===== config.mk =====
export PLATFORM = asap7
export DESIGN_NAME = watch_timekeeper_flat
export DESIGN_NICKNAME = d
export VERILOG_FILES = /design/src/rtl/watch_timekeeper_pkg.sv /design/src/rtl/watch_timekeeper_if.sv /design/src/rtl/watch_timekeeper_mod_counter.sv /design/src/rtl/watch_timekeeper.sv /design/src/flat_wrapper.sv
export SDC_FILE = /design/constraint.sdc
export NUM_CORES = 1
export LEC_CHECK = 0
export BUFFER_PORTS_ARGS = -buffer_cell BUFx2_ASAP7_75t_R
export CAP_MARGIN = 10
export CORE_MARGIN = 1
export CORE_UTILIZATION = 51
export CORNER = TC
export CTS_CLUSTER_DIAMETER = 10
export DETAILED_ROUTE_END_ITERATION = 7
export PLACE_DENSITY = 0.77
export SYNTH_ARGS = -nofsm -noshare
export SYNTH_HDL_FRONTEND = slang
export SYNTH_SLANG_ARGS = --single-unit

===== constraint.sdc =====
# times in ps, capacitances in fF
create_clock -name Clk -period 275 [get_ports Clk]
set_input_delay 27.5 -clock Clk [delete_from_list [all_inputs] [get_ports Clk]]
set_output_delay 27.5 -clock Clk [all_outputs]
set_load 2 [all_outputs]

===== src/rtl/watch_timekeeper_pkg.sv =====
// Shared constants, width helper and time record for the watch timekeeper.
package watch_pkg;

  localparam int SEC_MOD_DEF = 60;
  localparam int MIN_MOD_DEF = 60;
  localparam int HR_MOD_DEF  = 24;

  // Widest field any time_t member can carry; field widths must not exceed it.
  localparam int FIELD_W = 8;

  // Smallest width (>=1) able to hold the values 0..n-1.
  function automatic int width_for(input int n);
    int w;
    w = 1;
    for (int i = 0; i < 31; i++) begin
      if ((1 << w) < n) w++;
    end
    return w;
  endfunction

  typedef struct packed {
    logic [FIELD_W-1:0] hr;
    logic [FIELD_W-1:0] min;
    logic [FIELD_W-1:0] sec;
  } time_t;

endpackage


===== src/rtl/watch_timekeeper_if.sv =====
// Control/load/time bus of the watch timekeeper; alarm signals exist only
// when WATCH_TIMEKEEPER_ALARM_EN is defined.
interface watch_timekeeper_if #(
  parameter int SEC_W = 6,
  parameter int MIN_W = 6,
  parameter int HR_W  = 5
);
  // tick is a one-cycle strobe; load is a one-cycle strobe sampled on Clk.
  logic             tick;
  logic             run;
  logic             down;
  logic             load;
  logic [SEC_W-1:0] load_sec;
  logic [MIN_W-1:0] load_min;
  logic [HR_W-1:0]  load_hr;
  logic [SEC_W-1:0] seconds;
  logic [MIN_W-1:0] minutes;
  logic [HR_W-1:0]  hours;
  logic             min_pulse;
  logic             day_pulse;
`ifdef WATCH_TIMEKEEPER_ALARM_EN
  logic             alarm_set;
  logic [HR_W-1:0]  alarm_hr;
  logic [MIN_W-1:0] alarm_min;
  logic             alarm_clr;
  logic             alarm_flag;

  modport master (output tick, run, down, load, load_sec, load_min, load_hr,
                         alarm_set, alarm_hr, alarm_min, alarm_clr,
                  input  seconds, minutes, hours, min_pulse, day_pulse, alarm_flag);
  modport slave  (input  tick, run, down, load, load_sec, load_min, load_hr,
                         alarm_set, alarm_hr, alarm_min, alarm_clr,
                  output seconds, minutes, hours, min_pulse, day_pulse, alarm_flag);
`else
  modport master (output tick, run, down, load, load_sec, load_min, load_hr,
                  input  seconds, minutes, hours, min_pulse, day_pulse);
  modport slave  (input  tick, run, down, load, load_sec, load_min, load_hr,
                  output seconds, minutes, hours, min_pulse, day_pulse);
`endif
endinterface


===== src/rtl/watch_timekeeper_mod_counter.sv =====
// One modulo-MOD up/down time field with load; wrap flags the carry/borrow
// of an enabled step and feeds the next field's enable.
module mod_counter #(
  parameter int MOD = 60,
  parameter int W   = 6
) (
  input  logic         clk,
  input  logic         rst,
  input  logic         en,
  input  logic         dn,
  input  logic         ld,
  input  logic [W-1:0] ld_val,
  output logic [W-1:0] val,
  output logic [W-1:0] nxt,
  output logic         wrap
);

  localparam logic [W-1:0] TOP = W'(MOD - 1);

  logic at_top;
  logic at_zero;

  // Boundary is tested on the current value, before any increment.
  assign at_top  = (val == TOP);
  assign at_zero = (val == '0);
  assign wrap    = en && !ld && (dn ? at_zero : at_top);

  always_comb begin
    nxt = val;
    if (ld) begin
      nxt = ({1'b0, ld_val} > {1'b0, TOP}) ? '0 : ld_val;
    end else if (en) begin
      if (dn) nxt = at_zero ? TOP : val - 1'b1;
      else    nxt = at_top  ? '0  : val + 1'b1;
    end
  end

  always_ff @(posedge clk or posedge rst) begin
    if (rst) val <= '0;
    else     val <= nxt;
  end

endmodule


===== src/rtl/watch_timekeeper.sv =====
// Parametrised hh:mm:ss timekeeper with tick prescaler, up/down, load and
// rollover pulses. Optional hour:minute alarm under WATCH_TIMEKEEPER_ALARM_EN.
import watch_pkg::*;

module watch_timekeeper #(
  parameter int PRESCALE = 1,
  parameter int SEC_MOD  = SEC_MOD_DEF,
  parameter int MIN_MOD  = MIN_MOD_DEF,
  parameter int HR_MOD   = HR_MOD_DEF,
  parameter int SEC_W    = 6,
  parameter int MIN_W    = 6,
  parameter int HR_W     = 5
) (
  input  logic               Clk,
  input  logic               reset,
  watch_timekeeper_if.slave  bus
);

  localparam int            PS_W   = width_for(PRESCALE);
  localparam logic [PS_W-1:0] PS_MAX = PS_W'(PRESCALE - 1);

  logic [PS_W-1:0]  ps;
  logic             qual;
  logic             step;
  logic             en_sec;
  logic             sec_wrap, min_wrap, hr_wrap;
  logic [SEC_W-1:0] sec_nxt;
  logic [MIN_W-1:0] min_nxt;
  logic [HR_W-1:0]  hr_nxt;

  assign qual   = bus.tick && bus.run;
  assign step   = qual && (ps == PS_MAX);
  // Load discards any step sampled in the same cycle.
  assign en_sec = step && !bus.load;

  always_ff @(posedge Clk or posedge reset) begin
    if (reset)         ps <= '0;
    else if (bus.load) ps <= '0;
    else if (qual)     ps <= step ? '0 : ps + 1'b1;
  end

  mod_counter #(.MOD(SEC_MOD), .W(SEC_W)) u_sec (
    .clk(Clk), .rst(reset), .en(en_sec), .dn(bus.down), .ld(bus.load),
    .ld_val(bus.load_sec), .val(bus.seconds), .nxt(sec_nxt), .wrap(sec_wrap)
  );

  mod_counter #(.MOD(MIN_MOD), .W(MIN_W)) u_min (
    .clk(Clk), .rst(reset), .en(sec_wrap), .dn(bus.down), .ld(bus.load),
    .ld_val(bus.load_min), .val(bus.minutes), .nxt(min_nxt), .wrap(min_wrap)
  );

  mod_counter #(.MOD(HR_MOD), .W(HR_W)) u_hr (
    .clk(Clk), .rst(reset), .en(min_wrap), .dn(bus.down), .ld(bus.load),
    .ld_val(bus.load_hr), .val(bus.hours), .nxt(hr_nxt), .wrap(hr_wrap)
  );

  always_ff @(posedge Clk or posedge reset) begin
    if (reset) begin
      bus.min_pulse <= 1'b0;
      bus.day_pulse <= 1'b0;
    end else begin
      bus.min_pulse <= sec_wrap;
      bus.day_pulse <= hr_wrap;
    end
  end

`ifdef WATCH_TIMEKEEPER_ALARM_EN
  time_t alarm_t;
  time_t nxt_t;
  logic  armed;
  logic  fire;

  assign nxt_t = '{hr: FIELD_W'(hr_nxt), min: FIELD_W'(min_nxt), sec: FIELD_W'(sec_nxt)};
  // Only a real step can fire; loads never match because en_sec is low.
  assign fire  = armed && en_sec && (nxt_t == alarm_t);

  always_ff @(posedge Clk or posedge reset) begin
    if (reset) begin
      alarm_t        <= '0;
      armed          <= 1'b0;
      bus.alarm_flag <= 1'b0;
    end else begin
      if (bus.alarm_set) begin
        alarm_t <= '{hr: FIELD_W'(bus.alarm_hr), min: FIELD_W'(bus.alarm_min), sec: '0};
        armed   <= 1'b1;
      end
      if (fire)               bus.alarm_flag <= 1'b1;
      else if (bus.alarm_clr) bus.alarm_flag <= 1'b0;
    end
  end
`else
  logic unused_nxt;
  assign unused_nxt = ^{sec_nxt, min_nxt, hr_nxt};
`endif

endmodule


===== src/flat_wrapper.sv =====
// flat-port wrapper written by rule: the top's interface ports become plain ports
module watch_timekeeper_flat 
#(
  parameter int PRESCALE = 1,
  parameter int SEC_MOD  = SEC_MOD_DEF,
  parameter int MIN_MOD  = MIN_MOD_DEF,
  parameter int HR_MOD   = HR_MOD_DEF,
  parameter int SEC_W    = 6,
  parameter int MIN_W    = 6,
  parameter int HR_W     = 5
)
  (Clk, reset, bus_tick, bus_run, bus_down, bus_load, bus_load_sec, bus_load_min, bus_load_hr, bus_seconds, bus_minutes, bus_hours, bus_min_pulse, bus_day_pulse);
  watch_timekeeper_if #(.SEC_W(SEC_W), .MIN_W(MIN_W), .HR_W(HR_W)) bus_i ();
  input  logic Clk;
  input  logic reset;
  input wire logic [$bits(bus_i.tick)-1:0] bus_tick;
  input wire logic [$bits(bus_i.run)-1:0] bus_run;
  input wire logic [$bits(bus_i.down)-1:0] bus_down;
  input wire logic [$bits(bus_i.load)-1:0] bus_load;
  input wire logic [$bits(bus_i.load_sec)-1:0] bus_load_sec;
  input wire logic [$bits(bus_i.load_min)-1:0] bus_load_min;
  input wire logic [$bits(bus_i.load_hr)-1:0] bus_load_hr;
  output wire logic [$bits(bus_i.seconds)-1:0] bus_seconds;
  output wire logic [$bits(bus_i.minutes)-1:0] bus_minutes;
  output wire logic [$bits(bus_i.hours)-1:0] bus_hours;
  output wire logic [$bits(bus_i.min_pulse)-1:0] bus_min_pulse;
  output wire logic [$bits(bus_i.day_pulse)-1:0] bus_day_pulse;
  assign bus_i.tick = bus_tick;
  assign bus_i.run = bus_run;
  assign bus_i.down = bus_down;
  assign bus_i.load = bus_load;
  assign bus_i.load_sec = bus_load_sec;
  assign bus_i.load_min = bus_load_min;
  assign bus_i.load_hr = bus_load_hr;
  assign bus_seconds = bus_i.seconds;
  assign bus_minutes = bus_i.minutes;
  assign bus_hours = bus_i.hours;
  assign bus_min_pulse = bus_i.min_pulse;
  assign bus_day_pulse = bus_i.day_pulse;
  watch_timekeeper #(.PRESCALE(PRESCALE), .SEC_MOD(SEC_MOD), .MIN_MOD(MIN_MOD), .HR_MOD(HR_MOD), .SEC_W(SEC_W), .MIN_W(MIN_W), .HR_W(HR_W)) u_core (.Clk(Clk), .reset(reset), .bus(bus_i));
endmodule

* Yosys cells after proc, flatten, opt, wreduce, memory -nomap -nowiden
Index checks and enable logic that the tools add are counted.
** Storage, ports and cells
- Memories :: 0
- ROM bits :: 0
- Output and inout port bits :: 19
- Word-level logic and storage cells :: 61
- RAM bits :: 0
- Bits in latches :: 0
- Bits of input ports :: 23
- Flip-flop bits (word level) :: 20
** Operators by class
- $lt $le $gt $ge :: 3
- Equal/unequal tests :: 3
- Shift-type cells :: 0
- Div/mod/pow operators :: 0
- Reductions and logical operators :: 17
- $add $sub $neg :: 7
- Multiplexer cells :: 24
- $mul :: 0
- Bitwise gates (word level) :: 1
** Operators with widths (number)
- 6-bit 2-to-1 mux :: 12
- 5-bit 2-to-1 mux :: 6
- 6-bit by 1-bit adder with 6-bit output (second input constant) :: 2
- 6-bit equality test (second input constant) :: 2
- 6-bit > comparator (second input constant) :: 2
- 6-bit zero test :: 2
- 6-bit by 1-bit subtractor with 6-bit output (second input constant) :: 2
- 1-bit logical AND :: 9
- 2-bit nonzero test :: 4
- 1-bit 2-to-1 mux :: 6
- 5-bit by 1-bit adder with 5-bit output (second input constant) :: 1
- 5-bit equality test (second input constant) :: 1
- 5-bit > comparator (second input constant) :: 1
- 5-bit zero test :: 1
- 5-bit by 1-bit subtractor with 5-bit output (second input constant) :: 1
- 1-bit adder (second input constant) :: 1
- 1-bit zero test :: 1
- 1-bit inverter :: 1

* Logic depth before layout (Yosys ltp)
Gate-level depths: netlist of the first run.
- Depth in word-level cells :: 9
- Depth in mapped cells :: 7
- Mapped depth without buffers :: 5

* Hierarchy
A second synthesis of the first run with hierarchy kept.
** Second synthesis, totals
- Cell total of the unflattened synthesis :: 210
- Area total of the unflattened synthesis :: 27.119 µm²
** By module, submodules not included
- mod_counter at u_core.u_min ... :: seq. area each 2.274 µm², cells an instance 71, area each 8.879 µm², times used 2
- mod_counter at u_core.u_hr :: seq. area each 1.895 µm², cells an instance 58, area each 7.698 µm², times used 1
- watch_timekeeper :: seq. area each 1.137 µm², cells an instance 10, area each 1.662 µm², times used 1

* Worst setup path before layout of the first run
Ideal clock, no wire load.
- Kind :: reg-to-reg
- Start point :: register u_core.u_sec.val[3]
- End point :: register u_core.u_hr.val[2]
- Buffers on the path :: 1
- Period minus slack after synthesis :: 282.4 ps
- Cell stages (with the launch flop) :: 7
- Required time :: 253.0 ps
- Path slack :: -7.4 ps
- Arrival time :: 260.4 ps
- Library setup time :: 22.0 ps
- Cell sequence :: DFFASRHQNx1 > INVx2 > AND5x1 > AO33x2 > BUFx6f > OR3x1 > AND5x2
** Between the ends
- Longest elaborated chain between the ends :: 6
- Elaborated cells between the ends (all ways) :: 7
- Classes of those cells :: eq/ne (1); mux (1); reduce/logical (5)
** Ends and longest elaborated chain
- start, declared :: RTL line watch_timekeeper_mod_counter.sv:13 : output logic [W-1:0] val,
- start signal, assigned :: RTL line watch_timekeeper_mod_counter.sv:40 : else val <= nxt;
- 6-bit equality test or 6-bit zero test (tied branches) :: RTL line watch_timekeeper_mod_counter.sv:24, watch_timekeeper_mod_counter.sv:25
- 1-bit 2-to-1 mux (*) :: RTL line watch_timekeeper_mod_counter.sv:26 : assign wrap = en && !ld && (dn ? at_zero : at_top);
- 1-bit logical AND (*) (3 in a row) :: RTL line watch_timekeeper_mod_counter.sv:26
- 2-bit nonzero test (no source line) (*)
- end signal, assigned :: RTL line watch_timekeeper_mod_counter.sv:40
- end, declared :: RTL line watch_timekeeper_mod_counter.sv:13
Every way passes the cells marked *; elsewhere a longest branch is shown, timed or not.
A chain may end at the register's enable or synchronous reset.

* Worst setup path after layout of the first run
- Start point :: register u_core.u_sec.val[0]
- End point :: register u_core.u_hr.val[0]
The elaborated chain is that of the path after synthesis.

==> results by group, run 1 <==
Floorplanning
  • Chip Height: 9.493 um
  • Initial Util: 52.71%
  • Core Area: 54.33 sq um
  • I/O Pins: 42
  • Die W: 9.493 um
  • Row Count: 27
  • Die area: 90.12 sq um

Worst setup path
  • Type of origin of the critical path: flop
  • FF-to-FF End: u_core.u_hr.val[0]
  • Critical Path Sink Type: flop
  • Worst-path maximum fanout: 5
  • Reg2reg path depth: 6
  • RR Startpoint: u_core.u_sec.val[0]
  • Worst Path Required: 306 ps
  • CP arrival: 302 ps
  • Worst R2R Setup Slack: 4 ps
  • Critical path class: flop to flop

Layout
  • Nets: 341
  • Share of cells above drive strength 1: 41.01%
  • Antenna cell count: 0
  • Reg area: 7.582 sq um
  • Leading cell types in the layout, fill and taps excluded: 47 x BUFx2, 34 x BUFx3, 22 x INVx1, 22 x NAND2x1
  • Area grow syn2layout: 27.14%
  • Layout fillers: 311
  • Most common cell after layout, fill and taps aside: BUFx2
  • Multi-input logic area: 18.25 sq um

Synthesis
  • Share of flip-flops with an asynchronous set or reset: 100.0%
  • Cell variety after synth: 40
  • Ys flop type: DFFASRHQNx1
  • Seq/Total Area, Yosys: 26.48%
  • FF+latch count, synth: 20
  • Yosys warns: 1
  • Post-synthesis average cell area: 0.1240 sq um
  • Gate count after technology mapping: 231
  • Synthesized area: 28.64 sq um

STA
  • RSZ-0062 raised after global routing: no
  • Relative slew slack: 45.29%
  • Hold WS: 4.518 ps
  • Final Cycle Share: 98.45%
  • Min cycle time layout: 270.8 ps
  • Clock Skew: 4.778 ps
  • Least-Margin Pin Slew: 175.1 ps
  • F_max: 3693 MHz
  • Setup total negative slack: 0 ps
  • Slew Limit Fails: 0
  • # setup viols final: 0
  • Final count of hold timing violations: 0

Run
  • Max-cap violation count: 0

Clock network
  • Clock Latency Late Sink: 48 ps
  • Clock tree from TritonCTS: built
  • Clk buf depth: 2
  • Number of buffers created by CTS: 3
  • Clock sink count: 20
  • Clock-pin slew on the worst setup and hold paths: 39 ps
  • Root buffer cell: BUFx2
  • H-tree Lvls: 1

Global route
  • Largest net degree at the start of global routing: 21
  • First-pass GRT wire length: 1032 um
  • Vias in the first global route: 2376
  • Total Routing Usage GR: 8.820%
  • GRT overflow: 0

Hold path
  • Min-Delay Path Depth: 3
  • Hold Path Sink: u_core.u_min.val[4]
  • Worst min-delay path startpoint: bus_load_min[4]
  • Hold Crit Class: primary input to flop

Detailed routing
  • Drt pass-1 iters: 4
  • Via density: 7.024
  • Drt total wl: 671 um
  • 1st-iter DRT viols: 52
  • Via count: 2606
  • Drt wl/cell: 1.809 um
  • Detail Route Antenna Nets: 0
  • # DRC: 0

Power
  • VDD IR max: 2.352 mV
  • Pwr Density: 7830 mW/mm^2
  • Leakage power: 26.54 nW

Outcome
  • Status: finished, final reports clean

Placed design
  • GP Congestion: 0.5731
  • Buffers on Ports: 41
  • Post-DP HPWL: 510.4 um
## cell usage after synthesis (6+ instances only)
| master | instances | area [sq um] |
|---|---|---|
| NAND2x1 | 22 | 1.925 |
| NOR2x1 | 10 | 0.8748 |
| AND4x1 | 8 | 0.8165 |
| INVx1 | 22 | 0.9623 |
| AO21x1 | 17 | 1.487 |
| OR4x1 | 6 | 0.6124 |
| OA211x2 | 11 | 1.283 |
| AND2x2 | 6 | 0.5249 |
| AND3x1 | 10 | 0.8748 |
| DFFASRHQNx1 | 20 | 7.582 |
| AOI21x1 | 7 | 0.8165 |
| OR3x1 | 14 | 1.225 |
| XNOR2x2 | 6 | 0.9623 |
| OAI21x1 | 6 | 0.6998 |
| BUFx2 | 8 | 0.5832 |
| OA21x2 | 7 | 0.7144 |
| AO32x1 | 6 | 0.6998 |
## registers in the layout, summed over array words and instances, names as in the netlist
signal / flops
u_core.u_min.val: 6
u_core.u_hr.val: 5
u_core.bus.min_pulse: 1
u_core.ps: 1
u_core.bus.day_pulse: 1
u_core.u_sec.val: 6
## worst max path at each step
stage / to / slack [ps] / startpoint
floorplan: u_core.u_hr.val[2] / 1 / u_core.u_sec.val[1]
global route: u_core.u_sec.val[5] / 2 / u_core.u_sec.val[3]
finish: u_core.u_hr.val[0] / 4 / u_core.u_sec.val[0]
CTS: u_core.u_hr.val[2] / 2 / u_core.u_min.val[4]
global placement: u_core.u_sec.val[5] / 11 / u_core.u_sec.val[0]
detailed placement: u_core.u_sec.val[5] / 5 / u_core.u_sec.val[0]
## routing by layer
layer / vias to the layer above / routed length, um / GRT usage (%)
M1: 998 / - / -
M2: 1357 / 228 / 19.91
M3: 221 / 324 / 17.77
M4: 30 / 91 / 2.480
M5: 0 / 27 / 2.543
M6: 0 / 0 / 0
M7: - / 0 / 0
## worst max-delay path: stages, from the launching register on
cell and delay, ps:
DFFASRHQNx1 79, AND4x2 46, AND3x1 30, AO33x2 43
BUFx3 23, AOI211x1 18, NOR2x1 13
## stage by stage
step	area, sq um	worst slack, ps	util [%]	power (mW)	cells
after floorplan	29.64	1.377	-	0.2013	250
after global routing	36.41	1.662	67.02	0.2944	371
after CTS	35.60	2.070	65.54	0.2808	363
after detailed placement	35.17	4.716	64.73	0.2401	357
after global placement	35.17	11.31	64.73	0.2388	357
final	36.41	4.249	67.02	0.2851	371
## logic make-up after synthesis
kind of cell	Yosys count	share of synthesized area (%)
xor+xnor	6	3.360
other cells	1	0.1527
compound gates	70	28.62
simple gates	89	30.65
buf+inv	45	10.74
flops	20	26.48
## power by group
part / switching [mW] / internal [mW]
Sequential: 0.0101 / 0.0762
Clock: 0.0294 / 0.0129
Combinational: 0.0799 / 0.0765
Total: 0.119 / 0.166
## repair_timing
action	4_1_cts	5_1_grt
resized for setup	0	1
endpoints found under the hold margin	1	1
setup buffers	0	6
hold buffers	2	1
setup endpoints to repair	0	3
## cell type report
type / instances / share of cell area (%)
inverter: 26 / 3.324
timing repair buffer: 81 / 18.18
tap: 54 / 4.325
clock inverter: 1 / 0.2002
clock buffer: 3 / 0.6007
sequential: 20 / 20.82
tie: 20 / 2.403
multi-input combinational: 166 / 50.14
No activity file was read; power rests on OpenSTA's default activity.
==> run 2, diff against run 1 <==
--- a/config.mk
+++ b/config.mk
@@ -5,7 +5,7 @@
 export SDC_FILE = /design/constraint.sdc
 export NUM_CORES = 1
 export LEC_CHECK = 0
-export BUFFER_PORTS_ARGS = -buffer_cell BUFx2_ASAP7_75t_R
+export BUFFER_PORTS_ARGS = -buffer_cell BUFx3_ASAP7_75t_R
 export CAP_MARGIN = 10
 export CORE_MARGIN = 1
 export CORE_UTILIZATION = 51
==> run 2 against run 1 <==
Against the previous run:
- core utilization is 0.81 points higher
- clock power barely moved
- non-clock buffer count is 1 lower
- power rose by 2.6%
- count of clock-buffer cells in the layout did not move
- maximum frequency decreased by 0.22%
- clock skew grew 0.62 ps
- combinational power up 4%
- largest power group unchanged
- highest routed layer unchanged
==> results by group, run 2 (synthesis gave the netlist of run 1 again) <==
Clock network
  • PostCTS Resize Cnt: 0 (unchanged)
  • Clock Latency Late Sink: 49 ps (was 48 ps)
  • Clock tree from TritonCTS: built (unchanged)
  • Number of buffers created by CTS: 3 (unchanged)
  • Clock-pin slew on the worst setup and hold paths: 40 ps (was 39 ps)
  • H-tree Lvls: 1 (unchanged)
  • Clock sink count: 20 (unchanged)
  • Root buffer cell: BUFx2 (unchanged)
  • Clk buf depth: 2 (unchanged)

STA
  • Min cycle time layout: 271.4 ps (was 270.8 ps)
  • Relative slew slack: 43.27% (was 45.29%)
  • Final count of hold timing violations: 0 (unchanged)
  • Final Cycle Share: 98.68% (was 98.45%)
  • # setup viols final: 0 (unchanged)
  • Slew Limit Fails: 0 (unchanged)
  • RSZ-0062 raised after global routing: yes (was no)
  • Clock Skew: 5.403 ps (was 4.778 ps)
  • F_max: 3685 MHz (was 3693 MHz)
  • Least-Margin Pin Slew: 181.5 ps (was 175.1 ps)
  • Final setup margin: 3.639 ps (was 4.249 ps)
  • Setup total negative slack: 0 ps (unchanged)

Worst setup path
  • Crit-path max cell delay: 74 ps (was 79 ps)
  • Worst Path Required: 310 ps (was 306 ps)
  • CP arrival: 306 ps (was 302 ps)
  • CP max stage cell: DFFASRHQNx1 (unchanged)
  • Buffer and inverter count on the worst path: 1 (unchanged)
  • CP top delay family: simple AND/OR/NAND/NOR gates (unchanged)
  • Critical Path Sink Type: flop (unchanged)
  • Worst-path maximum fanout: 9 (was 5)
  • Type of origin of the critical path: flop (unchanged)
  • Critical path class: flop to flop (unchanged)
  • CP Cell Sequence: BUFx6f -> OR5x1 -> OR2x2 -> OA211x2 -> AOI21x1 -> AO221x1 (was AND4x2 -> AND3x1 -> AO33x2 -> BUFx3 -> AOI211x1 -> NOR2x1)

Power
  • Pwr Density: 7939 mW/mm^2 (was 7830 mW/mm^2)
  • Leakage power: 27.52 nW (was 26.54 nW)
  • VDD IR max: 2.084 mV (was 2.352 mV)

Global route
  • GRT overflow: 0 (unchanged)
  • First-pass GRT wire length: 1108 um (was 1032 um)
  • Vias in the first global route: 2398 (was 2376)
  • Largest net degree at the start of global routing: 21 (unchanged)
  • Total Routing Usage GR: 9.603% (was 8.820%)

Detailed routing
  • Drt pass-1 iters: 3 (was 4)
  • Routed length on M2: 243 um (was 228 um)
  • Drt total wl: 709 um (was 671 um)
  • # DRC: 0 (unchanged)
  • Routed wl M4: 89 um (was 91 um)
  • 1st-iter DRT viols: 105 (was 52)
  • M3 WL post-DR: 351 um (was 324 um)
  • Detail Route Antenna Nets: 0 (unchanged)
  • Via density: 7.211 (was 7.024)
  • Via count: 2668 (was 2606)
  • Drt wl/cell: 1.916 um (was 1.809 um)

Layout
  • Regs by FF count: u_core.u_min.val: 6 flops, u_core.u_sec.val: 6 flops, u_core.u_hr.val: 5 flops (unchanged)
  • Area grow syn2layout: 28.67% (was 27.14%)
  • Leading cell types in the layout, fill and taps excluded: 74 x BUFx3, 22 x INVx1, 22 x NAND2x1 (was 47 x BUFx2, 34 x BUFx3, 22 x INVx1, 22 x NAND2x1)
  • Most common cell after layout, fill and taps aside: BUFx3 (was BUFx2)
  • Share of cells above drive strength 1: 40.82% (was 41.01%)
  • Final std cells w/o fill: 370 (was 371)
  • Nets: 340 (was 341)
  • Antenna cell count: 0 (unchanged)

Floorplanning
  • Chip Height: 9.493 um (unchanged)
  • Die area: 90.12 sq um (unchanged)
  • Initial Util: 52.71% (unchanged)
  • I/O Pins: 42 (unchanged)
  • Core Area: 54.33 sq um (unchanged)
  • Row Count: 27 (unchanged)
  • Die W: 9.493 um (unchanged)

Placed design
  • Post-DP HPWL: 539.3 um (was 510.4 um)
  • Placement Setup Slack: 2.311 ps (was 4.716 ps)
  • Post-placement cell count: 357 (unchanged)
  • GP Congestion: 0.5478 (was 0.5731)
  • Buffers on Ports: 41 (unchanged)

Hold path
  • Hold Crit Class: primary input to flop (unchanged)

Outcome
  • Status: finished, final reports clean (unchanged)

Run
  • Max-cap violation count: 0 (unchanged)
## run 2: stage by stage
stage / hold WS, ps / utilization [%] / area, sq um / power [mW]
2_1_floorplan: 30.52 / - / 29.64 / 0.2013
3_3_place_gp: 47.64 / 65.83 / 35.76 / 0.2450
3_5_place_dp: 47.66 / 65.83 / 35.76 / 0.2459
4_1_cts: 0.4347 / 66.91 / 36.35 / 0.2881
5_1_grt: 0.8771 / 67.82 / 36.84 / 0.3020
6_report: 2.788 / 67.82 / 36.84 / 0.2925
## run 2: cell type report
class,count,area (sq um)
Inverter,26,1.210
Tie cell,20,0.8748
Clock inverter,1,0.07290
Timing Repair Buffer,80,7.057
Fill cell,308,17.48
Multi-Input combinational cell,166,18.25
Clock buffer,3,0.2187
Tap cell,54,1.575
Sequential cell,20,7.582
## run 2: tightest hold or removal path: cells and delay by family
kind	cells	cell delay [ps]
compound gates	1	16
buf+inv	1	15
simple gates	1	14
## run 2: final timing paths
| check | to | slack, ps | startpoint | depth (start not counted) |
|---|---|---|---|---|
| worst min-delay path | u_core.u_min.val[2] | 3 | bus_load_min[2] | 3 |
| worst max register to register | u_core.u_sec.val[5] | 4 | u_core.u_sec.val[1] | 6 |
| max in group asynchronous | u_core.u_sec.val[5] | 227 | reset | 2 |
| worst min register to register | u_core.ps | 74 | u_core.ps | 2 |
| worst max-delay path | u_core.u_sec.val[5] | 4 | u_core.u_sec.val[1] | 6 |
| min in group asynchronous | u_core.ps | 15 | reset | 2 |
## run 2: power by group
part / total (mW) / switching, mW / internal [mW]
logic: 0.163 / 0.0803 / 0.0825
registers: 0.0872 / 0.0110 / 0.0762
clock network: 0.0424 / 0.0296 / 0.0129
total: 0.292 / 0.121 / 0.172
## run 2: what timing repair did
item,in CTS,in global routing
setup buffers,0,4
endpoints found under the hold margin,3,0
hold buffers,4,0
setup endpoints to repair,0,6
## run 2: routing by layer
| layer | part of all wire [%] | up-vias | GRT usage (%) |
|---|---|---|---|
| M4 | 13 | 33 | 1.791 |
| M2 | 34 | 1436 | 22.24 |
| M7 | 0 | - | 0 |
| M6 | 0 | 0 | 0 |
| M5 | 3.7 | 0 | 2.879 |
| M3 | 50 | 203 | 19.51 |
| M1 | - | 996 | - |
==> run 3, diff against run 2 <==
--- a/config.mk
+++ b/config.mk
@@ -12,7 +12,7 @@
 export CORNER = TC
 export CTS_CLUSTER_DIAMETER = 10
 export DETAILED_ROUTE_END_ITERATION = 7
-export PLACE_DENSITY = 0.77
+export PLACE_DENSITY = 0.78
 export SYNTH_ARGS = -nofsm -noshare
 export SYNTH_HDL_FRONTEND = slang
 export SYNTH_SLANG_ARGS = --single-unit
==> run 3 against run 2 <==
Against the previous run:
- combinational power fell by 4%
- first-iteration DRC count shrank 38%
- final cell count decreased by 1.9%
- sequential cell count did not move
- critical endpoint unchanged
==> results by group, run 3 (synthesis gave the netlist of run 1 again) <==
Outcome
  • Status: finished, final reports clean (unchanged)

Detailed routing
  • Routed wl M4: 64 um (was 89 um)
  • Via density: 6.992 (was 7.211)
  • Drt wl/cell: 1.785 um (was 1.916 um)
  • # DRC: 0 (unchanged)
  • Drt pass-1 iters: 4 (was 3)
  • Detail Route Antenna Nets: 0 (unchanged)
  • M3 WL post-DR: 323 um (was 351 um)
  • Drt total wl: 648 um (was 709 um)
  • Via count: 2538 (was 2668)
  • 1st-iter DRT viols: 65 (was 105)
  • Routed length on M2: 238 um (was 243 um)

Worst setup path
  • Type of origin of the critical path: flop (unchanged)
  • Critical Path Sink Type: flop (unchanged)
  • CP max stage cell: DFFASRHQNx1 (unchanged)
  • CP top delay family: flip-flops (was simple AND/OR/NAND/NOR gates)
  • CP Cell Sequence: BUFx3 -> OR5x1 -> OR2x2 -> OA211x2 -> AOI21x1 -> AO221x1 (was BUFx6f -> OR5x1 -> OR2x2 -> OA211x2 -> AOI21x1 -> AO221x1)
  • Worst-path maximum fanout: 4 (was 9)
  • FF-to-FF End: u_core.u_sec.val[5] (unchanged)
  • Crit-path max cell delay: 80 ps (was 74 ps)
  • CP arrival: 306 ps (about the same)
  • CP Depth: 6 (unchanged)
  • RR Startpoint: u_core.u_sec.val[0] (was u_core.u_sec.val[1])
  • Worst R2R Setup Slack: 3 ps (was 4 ps)
  • Critical path class: flop to flop (unchanged)
  • Buffer and inverter count on the worst path: 1 (unchanged)
  • Worst Path Required: 309 ps (was 310 ps)
  • Reg2reg path depth: 6 (unchanged)

STA
  • Hold WS: 1.879 ps (was 2.788 ps)
  • Relative slew slack: 44.70% (was 43.27%)
  • Final count of hold timing violations: 0 (unchanged)
  • # setup viols final: 0 (unchanged)
  • Least-Margin Pin Slew: 177.0 ps (was 181.5 ps)
  • Min cycle time layout: 272.0 ps (was 271.4 ps)
  • F_max: 3677 MHz (was 3685 MHz)
  • Final Cycle Share: 98.91% (was 98.68%)
  • Clock Skew: 4.772 ps (was 5.403 ps)
  • Slew Limit Fails: 0 (unchanged)

Run
  • Max-cap violation count: 0 (unchanged)

Placed design
  • Post-DP HPWL: 512.1 um (was 539.3 um)
  • Buffers on Ports: 41 (unchanged)
  • Area post-placement: 35.68 sq um (was 35.76 sq um)
  • GP Congestion: 0.5826 (was 0.5478)

Global route
  • GRT overflow: 0 (unchanged)
  • Vias in the first global route: 2387 (was 2398)
  • Largest net degree at the start of global routing: 21 (unchanged)
  • First-pass GRT wire length: 1061 um (was 1108 um)
  • Total Routing Usage GR: 9.064% (was 9.603%)

Floorplanning
  • Die area: 90.12 sq um (unchanged)
  • Initial Util: 52.71% (unchanged)
  • I/O Pins: 42 (unchanged)
  • Chip Height: 9.493 um (unchanged)
  • Row Count: 27 (unchanged)
  • Die W: 9.493 um (unchanged)
  • Core Area: 54.33 sq um (unchanged)

Clock network
  • Clock tree from TritonCTS: built (unchanged)
  • Clock sink count: 20 (unchanged)
  • Clock-pin slew on the worst setup and hold paths: 36 ps (was 40 ps)
  • Clk buf depth: 2 (unchanged)
  • Number of buffers created by CTS: 3 (unchanged)
  • Root buffer cell: BUFx2 (unchanged)
  • Clock Latency Late Sink: 47 ps (was 49 ps)
  • H-tree Lvls: 1 (unchanged)

Layout
  • Area grow syn2layout: 27.09% (was 28.67%)
  • Leading cell types in the layout, fill and taps excluded: 69 x BUFx3, 22 x INVx1, 22 x NAND2x1 (was 74 x BUFx3, 22 x INVx1, 22 x NAND2x1)
  • Share of cells above drive strength 1: 39.48% (was 40.82%)
  • Nets: 333 (was 340)
  • Most common cell after layout, fill and taps aside: BUFx3 (unchanged)
  • Regs by FF count: u_core.u_min.val: 6 flops, u_core.u_sec.val: 6 flops, u_core.u_hr.val: 5 flops (unchanged)
  • Reg area: 7.582 sq um (unchanged)
  • Antenna cell count: 0 (unchanged)
  • Layout fillers: 306 (was 308)
  • Final core occ: 66.99% (was 67.82%)
  • Final Instance Area: 36.39 sq um (was 36.84 sq um)
  • Multi-input logic area: 18.11 sq um (was 18.25 sq um)

Power
  • Logic pwr share: 53.0% (was 55.7%)
  • Internal power: 179.0 uW (was 171.6 uW)
  • Switching Share: 39.34% (was 41.32%)
  • Pwr Density: 8111 mW/mm^2 (was 7939 mW/mm^2)
  • VDD IR max: 2.177 mV (was 2.084 mV)
  • Clk pwr share: 17.3% (was 14.5%)
  • Leakage power: 27.22 nW (was 27.52 nW)
  • Seq pwr share: 29.8% (about the same)
  • Sw power: 116.1 uW (was 120.9 uW)

Hold path
  • Worst min-delay path startpoint: bus_load_sec[4] (was bus_load_min[2])
  • Min-Delay Path Depth: 2 (was 3)
  • Hold Path Sink: u_core.u_sec.val[4] (was u_core.u_min.val[2])
  • Hold Crit Class: primary input to flop (unchanged)
## run 3: cell count changes in the layout (fill, tap and decap cells not counted)
cell | previous run | this run
INVx4 | 0 | 1
BUFx3 | 74 | 69
BUFx8 | 0 | 1
BUFx6f | 2 | 3
BUFx2 | 7 | 5
AO33x2 | 2 | 1
INVx3 | 2 | 1
INVx2 | 3 | 2
## run 3: worst max path at each step
stage,endpoint,slack (ps),from
floorplan,u_core.u_hr.val[2],1,u_core.u_sec.val[1]
global placement,u_core.u_sec.val[5],9,u_core.u_sec.val[3]
detailed placement,u_core.u_sec.val[5],7,u_core.u_sec.val[3]
CTS,u_core.u_sec.val[5],5,u_core.u_sec.val[3]
global route,u_core.u_sec.val[5],-0.9,u_core.u_sec.val[0]
finish,u_core.u_sec.val[5],3,u_core.u_sec.val[0]
## run 3: area by class of cell
cell class                 count  share of cell area (%)
multi-input combinational    165                   49.76
clock buffer                   4                   1.082
timing repair buffer          74                   18.19
sequential                    20                   20.83
tie                           20                   2.404
inverter                      26                   3.405
tap                           54                   4.327
## run 3: what timing repair did
item | CTS | global route
endpoints found under the hold margin | 1 | 0
hold buffers | 2 | 0
setup buffers | 0 | 1
resized for setup | 0 | 3
endpoints found under the setup margin | 0 | 3
## run 3: power by group through the flow
stage / clock network [mW] / logic, mW / registers [mW]
2_1_floorplan: 0 / 0.114 / 0.0869
3_3_place_gp: 0 / 0.153 / 0.0899
3_5_place_dp: 0 / 0.154 / 0.0901
4_1_cts: 0.0515 / 0.154 / 0.0879
5_1_grt: 0.0531 / 0.163 / 0.0885
6_report: 0.0510 / 0.156 / 0.0879
## run 3: routing by layer
| layer | track usage [%] | share of wire [%] | vias up |
|---|---|---|---|
| M1 | - | - | 977 |
| M2 | 20.67 | 37 | 1359 |
| M3 | 18.62 | 50 | 173 |
| M4 | 2.205 | 9.9 | 29 |
| M5 | 2.303 | 3.4 | 0 |
| M6 | 0 | 0 | 0 |
| M7 | 0 | 0 | - |
## run 3: per-stage QoR
step / power, mW / instances / TNS (ps) / worst slack [ps]
floorplan: 0.2013 / 250 / 0 / 1.377
global placement: 0.2427 / 356 / 0 / 9.035
detailed placement: 0.2438 / 356 / 0 / 7.375
CTS: 0.2938 / 362 / 0 / 5.386
global route: 0.3047 / 363 / -1.699 / -0.9060
finish: 0.2952 / 363 / 0 / 3.005
